$ cat src/rtl/quiz_setup_fsm.sv
// Game-setup sequencer: collects player count, countdown and point values from the
// switch bank, validates each against parameterised bounds, and flags rejected entries.
module quiz_setup_fsm #(
    parameter int VAL_W       = 6,
    parameter int MIN_PEOPLE  = 2,
    parameter int MAX_PEOPLE  = 4,
    parameter int MAX_SECONDS = 60,
    parameter int MAX_POINTS  = 9,
    parameter int ERR_CYCLES  = 50_000_000,
    parameter int DEF_PEOPLE  = 2,
    parameter int DEF_SECONDS = 10,
    parameter int DEF_CORRECT = 1,
    parameter int DEF_MISTAKE = 1
) (
    input  logic             clk,
    input  logic             rst,
    input  logic             enter_btn,
    input  logic             back_btn,
    input  logic             edit_btn,
    input  logic [VAL_W-1:0] input_val,
    output logic [VAL_W-1:0] output_light,
    output logic [2:0]       cur_set,
    output logic [VAL_W-1:0] num_people,
    output logic [VAL_W-1:0] count_seconds,
    output logic [VAL_W-1:0] correct_point,
    output logic [VAL_W-1:0] mistake_point,
    output logic             is_set_over,
    output logic             alarm_light
);

    typedef enum logic [2:0] {
        SET_PEOPLE  = 3'd0,
        SET_SECONDS = 3'd1,
        SET_CORRECT = 3'd2,
        SET_MISTAKE = 3'd3,
        DONE        = 3'd4
    } state_e;

    localparam int CNT_W = $clog2(ERR_CYCLES + 1);

    localparam logic [VAL_W-1:0] MIN_P  = VAL_W'(MIN_PEOPLE);
    localparam logic [VAL_W-1:0] MAX_P  = VAL_W'(MAX_PEOPLE);
    localparam logic [VAL_W-1:0] MAX_S  = VAL_W'(MAX_SECONDS);
    localparam logic [VAL_W-1:0] MAX_PT = VAL_W'(MAX_POINTS);
    localparam logic [VAL_W-1:0] ONE    = VAL_W'(1);

    // Button bits are ordered {edit, back, enter} throughout.
    logic [2:0] sync1_q, sync2_q, prev_q;
    logic [2:0] evt;

    always_ff @(posedge clk or negedge rst) begin
        if (!rst) begin
            sync1_q <= '0;
            sync2_q <= '0;
            prev_q  <= '0;
        end else begin
            // NOTE: non-blocking assignments make the three flops a real shift chain;
            // blocking ones would collapse it into a single stage.
            sync1_q <= {edit_btn, back_btn, enter_btn};
            sync2_q <= sync1_q;
            prev_q  <= sync2_q;
        end
    end

    assign evt = sync2_q & ~prev_q;

    state_e             state_q;
    logic [CNT_W-1:0]   alarm_cnt_q;
    logic [VAL_W-1:0]   people_q, seconds_q, correct_q, mistake_q, light_q;
    logic               over_q;
    logic               in_range;

    // Bounds for the field currently being edited.
    always_comb begin
        // NOTE: default first so every path assigns in_range and no latch is inferred.
        in_range = 1'b0;
        unique case (state_q)
            SET_PEOPLE:  in_range = (input_val >= MIN_P) && (input_val <= MAX_P);
            SET_SECONDS: in_range = (input_val >= ONE)   && (input_val <= MAX_S);
            SET_CORRECT,
            SET_MISTAKE: in_range = (input_val >= ONE)   && (input_val <= MAX_PT);
            default:     in_range = 1'b0;
        endcase
    end

    always_ff @(posedge clk or negedge rst) begin
        if (!rst) begin
            state_q     <= SET_PEOPLE;
            people_q    <= VAL_W'(DEF_PEOPLE);
            seconds_q   <= VAL_W'(DEF_SECONDS);
            correct_q   <= VAL_W'(DEF_CORRECT);
            mistake_q   <= VAL_W'(DEF_MISTAKE);
            over_q      <= 1'b0;
            alarm_cnt_q <= '0;
            light_q     <= '0;
        end else begin
            light_q <= input_val;
            if (alarm_cnt_q != '0) alarm_cnt_q <= alarm_cnt_q - 1'b1;

            if (state_q == DONE) begin
                if (evt[2]) begin
                    state_q <= SET_PEOPLE;
                    over_q  <= 1'b0;
                end
            end else if (evt[0]) begin
                if (in_range) begin
                    alarm_cnt_q <= '0;
                    unique case (state_q)
                        SET_PEOPLE:  begin people_q  <= input_val; state_q <= SET_SECONDS; end
                        SET_SECONDS: begin seconds_q <= input_val; state_q <= SET_CORRECT; end
                        SET_CORRECT: begin correct_q <= input_val; state_q <= SET_MISTAKE; end
                        default:     begin
                            mistake_q <= input_val;
                            state_q   <= DONE;
                            over_q    <= 1'b1;
                        end
                    endcase
                end else begin
                    alarm_cnt_q <= CNT_W'(ERR_CYCLES);
                end
            end else if (evt[1] && state_q != SET_PEOPLE) begin
                state_q <= state_e'(state_q - 3'd1);
            end
        end
    end

    assign cur_set       = state_q;
    assign num_people    = people_q;
    assign count_seconds = seconds_q;
    assign correct_point = correct_q;
    assign mistake_point = mistake_q;
    assign is_set_over   = over_q;
    assign alarm_light   = (alarm_cnt_q != '0);
    assign output_light  = light_q;

endmodule

$ cat config.mk
export PLATFORM = ihp-sg13g2
export DESIGN_NAME = quiz_setup_fsm
export DESIGN_NICKNAME = d
export VERILOG_FILES = /design/src/rtl/quiz_setup_fsm.sv
export SDC_FILE = /design/constraint.sdc
export NUM_CORES = 1
export LEC_CHECK = 0
export BUFFER_PORTS_ARGS = -buffer_cell sg13g2_buf_1
export CORE_MARGIN = 17
export CORE_UTILIZATION = 30
export CTS_BUF_LIST = sg13g2_buf_16
export DETAILED_ROUTE_END_ITERATION = 12
export PLACE_DENSITY = 0.49
export SETUP_SLACK_MARGIN = 0.02
export SYNTH_ARGS = -nofsm -noshare
export SYNTH_HDL_FRONTEND = slang
export SYNTH_SLANG_ARGS = --single-unit
$ cat constraint.sdc
create_clock -name clk -period 1.43 [get_ports clk]
set_clock_uncertainty 0.15 [all_clocks]
set_input_delay 0.0715 -clock clk [delete_from_list [all_inputs] [get_ports clk]]
set_output_delay 0.0715 -clock clk [all_outputs]
set_load 0.02 [all_outputs]
=== Yosys cells after proc, flatten, opt, wreduce, memory -nomap -nowiden ===
Index checks and enable logic that the tools add are counted.

* Register bits: 69
* Input bits: 11
* Output and inout bits: 35
* Logic and storage cells: 63

* Add/sub/neg operators: 2
* Order comparisons: 5
* Equality and inequality tests: 7
* Mux-type cells: 16
* Bitwise gates (word level): 4
* Reduce and logical (&&, ||, !) cells: 18

{| class="wikitable"
|+ Operators with widths
! kind !! count
|-
| 26-bit 2-to-1 mux || 4
|-
| 26-bit nonzero test || 1
|-
| 26-bit by 1-bit subtractor with 26-bit output, second input constant || 1
|-
| 4-bit AND reduction || 5
|-
| 3-bit 2-to-1 mux || 5
|-
| 3-bit case mux with 3 select lines || 1
|-
| 3-bit by 2-bit equality test with 1-bit output, second input constant || 2
|-
| 6-bit by 1-bit >= comparator with 1-bit output, second input constant || 1
|-
| 6-bit by 2-bit >= comparator with 1-bit output, second input constant || 1
|-
| 6-bit by 3-bit <= comparator with 1-bit output, second input constant || 1
|-
| 6-bit by 4-bit <= comparator with 1-bit output, second input constant || 1
|-
| 6-bit <= comparator, second input constant || 1
|-
| 3-bit nonzero test || 2
|-
| 1-bit 2-to-1 mux || 5
|-
| 1-bit logical AND || 4
|-
| 2-bit nonzero test || 2
|-
| 3-bit bitwise AND || 1
|-
| 3-bit by 1-bit equality test with 1-bit output, second input constant || 1
|-
| 3-bit equality test, second input constant || 1
|-
| 3-bit zero test || 1
|-
| 3-bit by 1-bit inequality test with 1-bit output, second input constant || 1
|-
| 3-bit NOT || 1
|-
| 1-bit case mux with 3 select lines || 1
|-
| 3-bit AND reduction || 1
|-
| other kinds (6) || 7
|}

=== Longest topological paths before layout ===
Gate-level depths: netlist of run 1.

* Depth in word-level cells: 6
* Depth in mapped cells: 8
* Mapped depth without buffers: 5

=== Least setup slack after synthesis of run 1 ===
No wires, ideal clock.

* Path type: register to register
* From: reg state_q[0] (netlist: cur_set[0])
* To: reg correct_q[1] (netlist: correct_point[1])
* Setup time: 122 ps
* Arrival: 1263 ps
* Data required time: 1158 ps
* Path slack: -105 ps
* Stages on the path, launching flop included: 7
* Path buffers: 1
* Period minus slack after synthesis: 1535 ps
* Cell sequence: dfrbpq_1 > buf_2 > nor2b_1 > a21o_1 > nand4_1 > nor4_2 > mux2_1

* Cells in the longest elaborated chain, start to end: 4

{| class="wikitable"
|+ RTL lines
! item !! RTL line !! RTL
|-
| start, declared || 67 || <nowiki>state_e state_q;</nowiki>
|-
| start signal, assigned || 122 || <nowiki>state_q <= state_e'(state_q - 3'd1);</nowiki>
|-
| 3-bit by 2-bit equality test with 1-bit output, on equally long branches || 77, 108 ||
|-
| 2-bit OR reduction || 77 || <nowiki>unique case (state_q)</nowiki>
|-
| 1-bit case mux with 3 select lines || 77 ||
|-
| 4-bit AND reduction (no source line) (*) || - ||
|-
| end signal, assigned || 91 || <nowiki>correct_q <= VAL_W'(DEF_CORRECT);</nowiki>
|-
| end, declared || 69 || <nowiki>logic [VAL_W-1:0] people_q, seconds_q, correct_q, mistake_q, light_q;</nowiki>
|}

Every way passes the cells marked *; elsewhere a longest branch is shown, timed or not.
A chain may end at the register's enable or synchronous reset.

=== Final worst setup path of run 1 ===
* From: reg alarm_cnt_q[11]
* To: reg alarm_cnt_q[21]

* Cells in the longest elaborated chain, start to end: 4

{| class="wikitable"
|+ RTL lines
! item !! RTL line !! RTL
|-
| start, declared || 68 || <nowiki>logic [CNT_W-1:0] alarm_cnt_q;</nowiki>
|-
| start signal, assigned || 98 || <nowiki>if (alarm_cnt_q != '0) alarm_cnt_q <= alarm_cnt_q - 1'b1;</nowiki>
|-
| start signal, assigned || 119 || <nowiki>alarm_cnt_q <= CNT_W'(ERR_CYCLES);</nowiki>
|-
| 26-bit by 1-bit subtractor with 26-bit output or 26-bit nonzero test (tied branches) || 98 ||
|-
| 26-bit 2-to-1 mux (*) || 98 ||
|-
| 26-bit 2-to-1 mux || 105 || <nowiki>end else if (evt[0]) begin</nowiki>
|-
| 26-bit 2-to-1 mux (*) || 100 || <nowiki>if (state_q == DONE) begin</nowiki>
|}

Marked as above.

==> implementation parameters, run 1 <==
Parameter                              Value

CTS
  CTS clk-pin slew, worst paths ... 20 ps
  Clock Sink Count ... 69
  CTS tree ... built
  CTS max path bufs ... 2
  Clk root buf ... sg13g2_buf_16
  H-Tree Depth ... 4
  Clock latency on the worst-skew pair ... 210 ps
  CTS buffer count ... 17

Floorplan
  Die extent in y ... 167 microns
  Effective utilization at floorplan ... 31.2%
  Area of the core ... 17100 sq um
  Floorplan die area ... 28000 sq um
  Die span in x ... 167 microns
  N_taps ... 0
  Number of standard-cell rows in the floorplan ... 34
  I/O pin count ... 46

Drt
  Remaining DRCs ... 0
  Number of vias in the routed layout ... 2206
  Overall routed net length ... 9420 microns
  Iter 0 DRT Violations ... 111
  Pre-antenna DRT Iters ... 4
  Post-DR vias/cell ... 5.41
  Antenna-violating nets left ... 0
  Routed WL per cell ... 23.1 microns

GRT
  Leftover overflow at the end of global routing ... 0
  Maximum number of pins on one net before global-route repair ... 17
  Number of antenna violations at the first check in global routing ... 0
  Vias in the first global route ... 2458
  GRT Resource Usage Total ... 4.85%
  First-pass GRT wire length ... 15500 microns

Place
  Number of buffer cells added on primary ports ... 45
  RePlAce Congestion ... 0.452
  Detailed placer's ending HPWL ... 6940 microns
  Area after DPL ... 6170 sq um

Yosys
  Post-synth net total ... 264
  Netlist area before placement ... 5340 sq um
  Sequential cell area fraction in the yosys report ... 63.3%
  Mean Syn Cell Area ... 21.1 sq um
  Number of synthesized register bits ... 69
  Number of different library cells in the post-synthesis netlist ... 28
  Warnings from Yosys ... 1
  Number of standard cells after synthesis ... 253

Cells and area
  Antenna diode instance count ... 0
  Share of layout cells above drive strength 1 ... 17.6%
  Total of fill cells in the finished design ... 1032
  Nets ... 406
  Post-route cell area ... 7410 sq um
  Area growth from synthesis to layout ... 38.8%

Timing
  Final Hold Slack ... 25.2 ps
  Unrepaired setup endpoints after global routing ... true
  Worst rel slew slack ... 90.7%
  Tightest Pin Transition ... 234 ps
  Pins over their fanout limit ... 1
  Number of hold violations in the final report ... 0
  Final period demand of the worst path ... 1510 ps
  Final Max Tran Viols ... 0
  Min setup slack post-route ... -79.6 ps
  Final Setup Violations ... 22
  Maximum frequency from static timing analysis ... 662 MHz
  Final worst path period share ... 106%

Outcome
  Violations in the final reports ... fanout limit, setup timing
  Outcome ... complete, but fails checks

Worst setup path
  WP data arrival ... 1450 ps
  Kind of capture point of the worst setup path ... flop
  Type of the worst setup path ... reg -> reg
  Required time at the endpoint of the critical path ... 1370 ps
  Worst-path fanout max ... 8
  Crit path launch type ... flop

Min path
  Class of the tightest hold or removal check ... in -> async

Power and ir drop
  Ratio of total power to cell area ... 974 nW/um^2
  Worst VDD drop ... 7.79 mV
  Total leakage power ... 657 nW

Job
  Max-capacitance violation count ... 0
==> cells in the mapped netlist (all sizes together) <==
cell	instances	area [sq um]
xnor2	9	131
dfrbpq	69	3380
inv	13	70.8
nor2b	14	127
a21oi	5	45.4
xor2	5	72.6
nand3b	2	25.4
or3	1	12.7
a221oi	3	43.5
nor3	12	109
nand3	7	63.5
or2	4	36.3
nor4	8	120
or4	3	43.5
nand4	3	32.7
buf	11	103
nand2b	4	36.3
mux2	19	345
and4	4	58.1
nand2	5	36.3
a21o	2	25.4
o21ai	24	218
nor2	19	138
a22oi	1	10.8
and2	6	54.4
==> per-stage QoR <==
| step | TNS, ps | instances | setup slack (ps) | util (%) | power [mW] |
|---|---|---|---|---|---|
| 2_1_floorplan | -406 | 253 | -86.5 | - | 4.25 |
| 3_3_place_gp | -384 | 353 | -66.2 | 36.1 | 4.65 |
| 3_5_place_dp | -683 | 353 | -95.6 | 36.1 | 4.66 |
| 4_1_cts | -730 | 406 | -41.2 | 42.9 | 7.21 |
| 5_1_grt | -3100 | 408 | -137 | 43.4 | 7.56 |
| 6_report | -575 | 408 | -79.6 | 43.4 | 7.22 |
==> cell families after synthesis <==
family	after synthesis	share of synthesized area [%]
AOI/OAI and AO/OA	35	6.42
xor gates and xnor gates	14	3.81
buffers and inverters	24	3.26
DFF	69	63.3
muxes	19	6.46
and+or+nand+nor	92	16.7
==> timing repair <==
action / 4_1_cts / 5_1_grt
setup buffers: 12 / 5
endpoints found under the hold margin: 12 / 0
resized for setup: 14 / 16
setup endpoints to repair: 37 / 51
pin swaps: 16 / 18
hold buffers: 9 / 0
==> sequential cells by signal (all words and copies together) (netlist names) <==
| name | flops |
|---|---|
| output_light | 6 |
| correct_point | 6 |
| mistake_point | 6 |
| sync2_q | 3 |
| count_seconds | 6 |
| prev_q | 3 |
| sync1_q | 3 |
| cur_set | 3 |
| is_set_over | 1 |
| alarm_cnt_q | 26 |
| num_people | 6 |
==> critical path, stage by stage (launching register included) <==
cell and delay [ps]:
sg13g2_dfrbpq_2 180, sg13g2_nor4_2 150, sg13g2_nand4_1 160, sg13g2_buf_1 90, sg13g2_or4_1 190, sg13g2_o21ai_1 170
sg13g2_buf_4 180, sg13g2_buf_1 80, sg13g2_o21ai_1 50
==> power by group <==
group          internal (mW)  switching (mW)  total [mW]
combinational          0.660           0.682        1.34
clock                   1.74           0.690        2.43
sequential              3.25           0.193        3.44
total                   5.65            1.57        7.22
==> cell type report <==
class                           instances  area [sq um]  area share, %
Clock buffer                           17           771           10.4
Timing Repair Buffer                  134          1210           16.3
Sequential cell                        69          3390           45.8
Clock inverter                         15          81.6           1.10
Inverter                               13          70.8          0.955
Multi-Input combinational cell        160          1880           25.4
==> per-layer routing <==
metal   GRT usage [%]  routed length, microns
Metal5              0                       0
Metal4              0                      45
Metal3           7.98                    4310
Metal2           11.9                    5060
==> layout by cell type (no fill, tap or decap), types with 10 or more instances in the layout <==
cell type,instances
sg13g2_buf_2,16
sg13g2_nor2_2,10
sg13g2_o21ai_1,24
sg13g2_dfrbpq_1,62
sg13g2_buf_1,100
sg13g2_nor2b_1,13
sg13g2_inv_1,28
sg13g2_buf_16,17
sg13g2_mux2_1,19
==> final timing paths <==
kind	startpoint	cells past startpoint	end	slack [ps]
hold reg to reg	sync1_q[1]	0	sync2_q[1]	40
setup / recovery	alarm_cnt_q[11]	8	alarm_cnt_q[21]	-80
min in group clk	input_val[1]	3	correct_point[1]	40
hold / removal	rst	1	alarm_cnt_q[25]	30
setup reg to reg	alarm_cnt_q[11]	8	alarm_cnt_q[21]	-80
max in group asynchronous	rst	3	num_people[5]	760
Power figures use the tool's default switching activity.
==> run 2: changes to the inputs <==
--- a/config.mk
+++ b/config.mk
@@ -8,7 +8,6 @@
 export BUFFER_PORTS_ARGS = -buffer_cell sg13g2_buf_1
 export CORE_MARGIN = 17
 export CORE_UTILIZATION = 30
-export CTS_BUF_LIST = sg13g2_buf_16
 export DETAILED_ROUTE_END_ITERATION = 12
 export PLACE_DENSITY = 0.49
 export SETUP_SLACK_MARGIN = 0.02
==> run 2 against run 1 <==
Compared with the run above: the run still ends with fanout limit, setup timing unresolved; clock power fell by 40%; critical endpoint is now alarm_light; critical path type is now reg -> out; highest routed layer unchanged; cell count grew 1.7%; register-to-register slack is essentially flat; sequential share of layout area increased by 1.3 points; combinational power up 11%; maximum frequency shrank 1.3%; global-route usage is 0.053 points higher; sequential power about the same.
==> implementation parameters, run 2 (same netlist as run 1, synthesis figures left out) <==
Parameter                              Value

Min path
  Hold Path Cell Cnt ... 0
  Worst Hold Launch ... sync1_q[1]
  Worst Hold Endpoint ... sync2_q[1]
  Class of the tightest hold or removal check ... reg -> reg (was in -> async)

Place
  Number of buffer cells added on primary ports ... 45 (unchanged)
  Number of placed instances, taps included ... 353 (unchanged)
  RePlAce Congestion ... 0.452 (unchanged)
  Post-Place Worst Slack ... -95.6 ps (unchanged)
  Detailed placer's ending HPWL ... 6940 microns (unchanged)

Power and ir drop
  Total leakage power ... 660 nW (was 657 nW)
  Net Sw Frac ... 23.2% (was 21.7%)
  Sequential cell fraction of total power ... 53.8% (was 47.7%)
  Final Power ... 6.37 mW (was 7.22 mW)
  Worst VDD drop ... 10.2 mV (was 7.79 mV)
  Proportion of power drawn by the clock network ... 22.8% (was 33.7%)
  Switching power ... 1.48 mW (was 1.57 mW)
  Ratio of total power to cell area ... 885 nW/um^2 (was 974 nW/um^2)
  Relative contribution of combinational cells to total power ... 23.4% (was 18.6%)
  Cell internal power dissipation ... 4.90 mW (was 5.65 mW)

GRT
  Maximum number of pins on one net before global-route repair ... 17 (unchanged)
  Vias in the first global route ... 2467 (was 2458)
  Number of antenna violations at the first check in global routing ... 0 (unchanged)
  GRT Resource Usage Total ... 4.90% (was 4.85%)
  Leftover overflow at the end of global routing ... 0 (unchanged)
  First-pass GRT wire length ... 15600 microns (was 15500 microns)

Floorplan
  Area of the core ... 17100 sq um (unchanged)
  Number of standard-cell rows in the floorplan ... 34 (unchanged)
  Die span in x ... 167 microns (unchanged)
  Floorplan die area ... 28000 sq um (unchanged)
  Effective utilization at floorplan ... 31.2% (unchanged)
  I/O pin count ... 46 (unchanged)
  Die extent in y ... 167 microns (unchanged)
  N_taps ... 0 (unchanged)

Drt
  Number of vias in the routed layout ... 2236 (was 2206)
  Overall routed net length ... 9580 microns (was 9420 microns)
  Remaining DRCs ... 0 (unchanged)
  Iter 0 DRT Violations ... 76 (was 111)
  Routed WL per cell ... 23.1 microns (about the same)
  Post-DR vias/cell ... 5.39 (was 5.41)
  Antenna-violating nets left ... 0 (unchanged)
  Pre-antenna DRT Iters ... 4 (unchanged)

Timing
  Final period demand of the worst path ... 1530 ps (was 1510 ps)
  Unrepaired setup endpoints after global routing ... true (unchanged)
  Pins over their fanout limit ... 1 (unchanged)
  Tightest Pin Transition ... 235 ps (was 234 ps)
  Final Max Tran Viols ... 0 (unchanged)
  Final Setup Violations ... 27 (was 22)
  Final total negative setup slack ... -1480 ps (was -575 ps)
  Worst rel slew slack ... 90.6% (was 90.7%)
  Number of hold violations in the final report ... 0 (unchanged)
  Final worst path period share ... 107% (was 106%)
  Maximum frequency from static timing analysis ... 654 MHz (was 662 MHz)
  Min setup slack post-route ... -99.6 ps (was -79.6 ps)

Worst setup path
  Path depth of the worst reg2reg path ... 8 (unchanged)
  Reg-to-Reg Start ... alarm_cnt_q[11] (unchanged)
  Delay of the slowest critical-path stage ... 190 ps (about the same)
  Type of the worst setup path ... reg -> out (was reg -> reg)
  Kind of capture point of the worst setup path ... primary output (was flop)
  Worst-case register-to-register setup slack ... -90 ps (was -80 ps)
  Family with the most delay on the worst path ... simple AND/OR/NAND/NOR gates (unchanged)
  Cells along the critical path ... nor4_2 -> nand4_1 -> buf_2 -> nor4_2 -> nand2b_1 -> buf_2 (was nor4_2 -> nand4_1 -> buf_1 -> or4_1 -> o21ai_1 -> buf_4 -> buf_1 -> o21ai_1)
  Worst Path Buf+Inv ... 2 (was 3)
  Critical-path cell with the highest stage delay ... sg13g2_dfrbpq_2 (was sg13g2_or4_1)
  WP data arrival ... 1310 ps (was 1450 ps)
  Critical register-to-register path endpoint ... alarm_cnt_q[7] (was alarm_cnt_q[21])
  Crit path launch type ... flop (unchanged)
  Required time at the endpoint of the critical path ... 1210 ps (was 1370 ps)
  Worst-path fanout max ... 2 (was 8)

CTS
  CTS buffer count ... 17 (unchanged)
  CTS max path bufs ... 2 (unchanged)
  H-Tree Depth ... 4 (unchanged)
  Clock Sink Count ... 69 (unchanged)
  Clock latency on the worst-skew pair ... 340 ps (was 210 ps)
  CTS clk-pin slew, worst paths ... 30 ps (was 20 ps)
  CTS tree ... built (unchanged)
  Clk root buf ... sg13g2_buf_4 (was sg13g2_buf_16)

Cells and area
  Share of layout cells above drive strength 1 ... 19.0% (was 17.6%)
  Commonest cells after routing, fill and taps aside ... sg13g2_buf_1 (105), sg13g2_dfrbpq_1 (64), sg13g2_inv_1 (24), sg13g2_o21ai_1 (24), sg13g2_buf_8 (22) (was sg13g2_buf_1 (100), sg13g2_dfrbpq_1 (62), sg13g2_inv_1 (28))
  Largest reg by FF count ... alarm_cnt_q (unchanged)
  Final Instance Count excl. Fillers ... 415 (was 408)
  Flip-flop count of the largest register, all copies and words added ... 26 (unchanged)
  Area growth from synthesis to layout ... 34.8% (was 38.8%)
  Total of fill cells in the finished design ... 1057 (was 1032)
  Nets ... 413 (was 406)
  Antenna diode instance count ... 0 (unchanged)
  Most frequent standard cell in the layout excluding fill and tap cells ... sg13g2_buf_1 (unchanged)

Outcome
  Outcome ... complete, but fails checks (unchanged)
  Violations in the final reports ... fanout limit, setup timing (unchanged)

Job
  Max-capacitance violation count ... 0 (unchanged)
==> run 2: changes by cell type in the layout (fill, tap and decap cells not counted), moves of 3 or more <==
cell	previous run	this run
sg13g2_inv_1	28	24
sg13g2_buf_1	100	105
sg13g2_buf_8	7	22
sg13g2_buf_2	16	19
sg13g2_buf_16	17	2
==> run 2: repair_timing <==
item / CTS / global route
hold buffers: 10 / 0
resized for setup: 20 / 19
endpoints found under the hold margin: 27 / 0
setup buffers: 20 / 6
endpoints found under the setup margin: 37 / 52
cloned: 0 / 0
pin swaps: 19 / 19
==> run 2: through the flow <==
| step | hold slack (ps) | cell area, sq um | util, % |
|---|---|---|---|
| finish | 43.5 | 7200 | 42.1 |
| global route | 25.3 | 7200 | 42.1 |
| CTS | 29.5 | 7040 | 41.2 |
| detailed placement | 5.42 | 6170 | 36.1 |
| global placement | 6.23 | 6170 | 36.1 |
| floorplan | -46.3 | 5430 | - |
==> run 2: routing by layer <==
metal	global-route usage (%)	routed length, microns	up-vias
Metal5	0	0	-
Metal3	8.11	4420	25
Metal2	11.9	5050	964
Metal1	-	-	1247
Metal4	0	107	0
==> run 2: worst max path at each step <==
stage / start / endpoint / slack (ps) / cells past startpoint
finish: alarm_cnt_q[11] / alarm_light / -100 / 6
global route: alarm_cnt_q[3] / alarm_light / -190 / 6
CTS: alarm_cnt_q[11] / alarm_light / -100 / 6
detailed placement: cur_set[1] / mistake_point[3] / -100 / 7
global placement: input_val[0] / mistake_point[3] / -70 / 8
floorplan: cur_set[1] / correct_point[1] / -90 / 5
==> run 2: worst reg2reg max path: stages (launching register included) <==
cell and delay (ps):
sg13g2_dfrbpq_2 190, sg13g2_nor4_2 160, sg13g2_nand4_1 180, sg13g2_buf_1 100
sg13g2_or4_1 190, sg13g2_o21ai_1 170, sg13g2_buf_2 140, sg13g2_buf_1 80
sg13g2_o21ai_1 60
==> run 2: layout make-up <==
cell class	instances	area, sq um	area share [%]
multi-input cells	160	1910	26.6
inverters	13	70.8	0.983
flip-flops and latches	69	3390	47.1
clock buffers	21	421	5.85
clock inverters	11	59.9	0.832
repair buffers	141	1340	18.7
==> run 2: power groups by stage <==
stage          sequential (mW)  combinational [mW]  clock, mW
2_1_floorplan             3.51               0.746          0
3_3_place_gp              3.44                1.21          0
3_5_place_dp              3.45                1.22          0
4_1_cts                   3.42                1.35       1.49
5_1_grt                   3.47                1.66       1.59
6_report                  3.43                1.49       1.45
==> run 3: changes to the inputs <==
--- a/config.mk
+++ b/config.mk
@@ -6,6 +6,7 @@
 export NUM_CORES = 1
 export LEC_CHECK = 0
 export BUFFER_PORTS_ARGS = -buffer_cell sg13g2_buf_1
+export CORE_ASPECT_RATIO = 0.6
 export CORE_MARGIN = 17
 export CORE_UTILIZATION = 30
 export DETAILED_ROUTE_END_ITERATION = 12
==> run 3 against run 2 <==
Compared with the run above: the run still ends with fanout limit, setup timing unresolved; routed wire length grew 7.4%; non-clock buffer count shrank 6; sequential cell count stayed put; first-iteration DRC count increased by 110%; register-to-register slack got worse by 100 ps; utilization rose by 1.8 points; clock-buffer cell count is the same; cell count down 1.4%; final area rose by 3.0%; power up 13%; critical endpoint is now alarm_cnt_q[6].
==> implementation parameters, run 3 (same netlist as run 1, synthesis figures left out) <==
Parameter                              Value

Timing
  Final period demand of the worst path ... 1620 ps (was 1530 ps)
  Final total negative setup slack ... -5780 ps (was -1480 ps)
  Min setup slack post-route ... -192 ps (was -99.6 ps)
  Pins over their fanout limit ... 1 (unchanged)
  Number of hold violations in the final report ... 0 (unchanged)
  Final Hold Slack ... 41.8 ps (was 43.5 ps)
  Unrepaired setup endpoints after global routing ... true (unchanged)
  Tightest Pin Transition ... 271 ps (was 235 ps)
  Final worst path period share ... 113% (was 107%)
  Maximum frequency from static timing analysis ... 617 MHz (was 654 MHz)
  Final Max Tran Viols ... 0 (unchanged)
  Worst rel slew slack ... 89.2% (was 90.6%)
  Final Setup Violations ... 46 (was 27)

CTS
  CTS max path bufs ... 2 (unchanged)
  CTS clk-pin slew, worst paths ... 30 ps (about the same)
  CTS tree ... built (unchanged)
  Clk root buf ... sg13g2_buf_8 (was sg13g2_buf_4)
  Clock Sink Count ... 69 (unchanged)
  CTS buffer count ... 17 (unchanged)
  Clock latency on the worst-skew pair ... 300 ps (was 340 ps)
  H-Tree Depth ... 4 (unchanged)

Power and ir drop
  Cell internal power dissipation ... 5.63 mW (was 4.90 mW)
  Switching power ... 1.59 mW (was 1.48 mW)
  Proportion of power drawn by the clock network ... 33.4% (was 22.8%)
  Total leakage power ... 646 nW (was 660 nW)
  Net Sw Frac ... 22.1% (was 23.2%)
  Relative contribution of combinational cells to total power ... 19.0% (was 23.4%)
  Sequential cell fraction of total power ... 47.5% (was 53.8%)
  Worst VDD drop ... 7.42 mV (was 10.2 mV)
  Ratio of total power to cell area ... 974 nW/um^2 (was 885 nW/um^2)

Worst setup path
  WP data arrival ... 1650 ps (was 1310 ps)
  Kind of capture point of the worst setup path ... flop (was primary output)
  Worst-path fanout max ... 7 (was 2)
  Type of the worst setup path ... reg -> reg (was reg -> out)
  Required time at the endpoint of the critical path ... 1450 ps (was 1210 ps)
  Crit path launch type ... flop (unchanged)

GRT
  Maximum number of pins on one net before global-route repair ... 17 (unchanged)
  Number of antenna violations at the first check in global routing ... 0 (unchanged)
  First-pass GRT wire length ... 16200 microns (was 15600 microns)
  Vias in the first global route ... 2547 (was 2467)
  Leftover overflow at the end of global routing ... 0 (unchanged)
  GRT Resource Usage Total ... 5.12% (was 4.90%)

Drt
  Pre-antenna DRT Iters ... 4 (unchanged)
  Routed WL per cell ... 25.2 microns (was 23.1 microns)
  Antenna-violating nets left ... 0 (unchanged)
  Uppermost layer routed ... Metal4 (unchanged)
  Overall routed net length ... 10300 microns (was 9580 microns)
  Routed length on Metal2 ... 4690 microns (was 5050 microns)
  WL Metal3 ... 5480 microns (was 4420 microns)
  Metal4 routed wirelength ... 110 microns (was 107 microns)
  Number of vias in the routed layout ... 2288 (was 2236)
  Iter 0 DRT Violations ... 161 (was 76)
  Remaining DRCs ... 0 (unchanged)
  Post-DR vias/cell ... 5.59 (was 5.39)

Job
  Max-capacitance violation count ... 0 (unchanged)

Floorplan
  Die extent in y ... 137 microns (was 167 microns)
  N_taps ... 0 (unchanged)
  Area of the core ... 16900 sq um (was 17100 sq um)
  Die span in x ... 206 microns (was 167 microns)
  Number of standard-cell rows in the floorplan ... 26 (was 34)
  I/O pin count ... 46 (unchanged)
  Effective utilization at floorplan ... 31.6% (was 31.2%)
  Floorplan die area ... 28300 sq um (was 28000 sq um)

Cells and area
  Nets ... 407 (was 413)
  Antenna diode instance count ... 0 (unchanged)
  Area growth from synthesis to layout ... 38.9% (was 34.8%)
  Flip-flop count of the largest register, all copies and words added ... 26 (unchanged)
  Commonest cells after routing, fill and taps aside ... sg13g2_buf_1 (105), sg13g2_dfrbpq_1 (64), sg13g2_inv_1 (24), sg13g2_o21ai_1 (24), sg13g2_mux2_1 (19) (was sg13g2_buf_1 (105), sg13g2_dfrbpq_1 (64), sg13g2_inv_1 (24), sg13g2_o21ai_1 (24), sg13g2_buf_8 (22))
  Post-route cell area ... 7410 sq um (was 7200 sq um)
  Total of fill cells in the finished design ... 1000 (was 1057)
  Share of layout cells above drive strength 1 ... 15.9% (was 19.0%)
  Largest reg by FF count ... alarm_cnt_q (unchanged)
  Most frequent standard cell in the layout excluding fill and tap cells ... sg13g2_buf_1 (unchanged)

Place
  Post-Place Worst Slack ... -117 ps (was -95.6 ps)
  RePlAce Congestion ... 0.460 (was 0.452)
  Detailed placer's ending HPWL ... 7480 microns (was 6940 microns)
  Number of buffer cells added on primary ports ... 45 (unchanged)
  Area after DPL ... 6230 sq um (was 6170 sq um)

Outcome
  Violations in the final reports ... fanout limit, setup timing (unchanged)
  Outcome ... complete, but fails checks (unchanged)

Min path
  Class of the tightest hold or removal check ... reg -> reg (unchanged)
## run 3: layer usage
metal / vias to the layer above / GRT usage (%)
Metal1: 1237 / -
Metal2: 1028 / 10.6
Metal3: 23 / 9.84
Metal4: 0 / 0.0154
Metal5: - / 0
## run 3: path summary, 6_finish.rpt
kind / slack, ps / cells after the start / to / start
max: -190 / 9 / alarm_cnt_q[6] / alarm_cnt_q[0]
min: 40 / 0 / sync2_q[2] / sync1_q[2]
max reg2reg: -190 / 9 / alarm_cnt_q[6] / alarm_cnt_q[0]
min reg2reg: 40 / 0 / sync2_q[2] / sync1_q[2]
max in group asynchronous: 410 / 4 / sync1_q[1] / rst
min in group asynchronous: 340 / 2 / alarm_cnt_q[0] / rst
## run 3: cell type report
| type | count | area (sq um) | area share (%) |
|---|---|---|---|
| Multi-Input combinational cell | 160 | 1860 | 25.1 |
| Inverter | 13 | 70.8 | 0.954 |
| Clock inverter | 11 | 59.9 | 0.808 |
| Sequential cell | 69 | 3390 | 45.7 |
| Timing Repair Buffer | 135 | 1260 | 17.0 |
| Clock buffer | 21 | 778 | 10.5 |
## run 3: critical path, stage by stage (launching register included)
cell,delay [ps]
sg13g2_dfrbpq_2,190
sg13g2_nor4_2,160
sg13g2_nand3_1,140
sg13g2_buf_4,120
sg13g2_buf_8,70
sg13g2_or4_1,170
sg13g2_o21ai_1,210
sg13g2_buf_2,170
sg13g2_buf_8,100
sg13g2_nor2_2,30
## run 3: power by group through the flow
stage               Combinational, mW  Clock (mW)  Sequential (mW)
floorplan                       0.746           0             3.51
global placement                 1.25           0             3.45
detailed placement               1.26           0             3.45
CTS                              1.32        2.46             3.44
global route                     1.53        2.55             3.48
finish                           1.38        2.41             3.43
## run 3: per-stage QoR
stage	instances	utilization [%]	power, mW
2_1_floorplan	253	-	4.25
3_3_place_gp	357	36.9	4.70
3_5_place_dp	357	36.9	4.71
4_1_cts	406	43.4	7.22
5_1_grt	409	43.9	7.56
6_report	409	43.9	7.22
## run 3: repair_timing
action                                  4_1_cts  5_1_grt
setup buffers                                 7        7
hold endpoints to repair                     27        2
pin swaps                                    12       15
cloned                                        0        0
endpoints found under the setup margin       38       52
hold buffers                                 10        1
gates resized for setup                       9        9
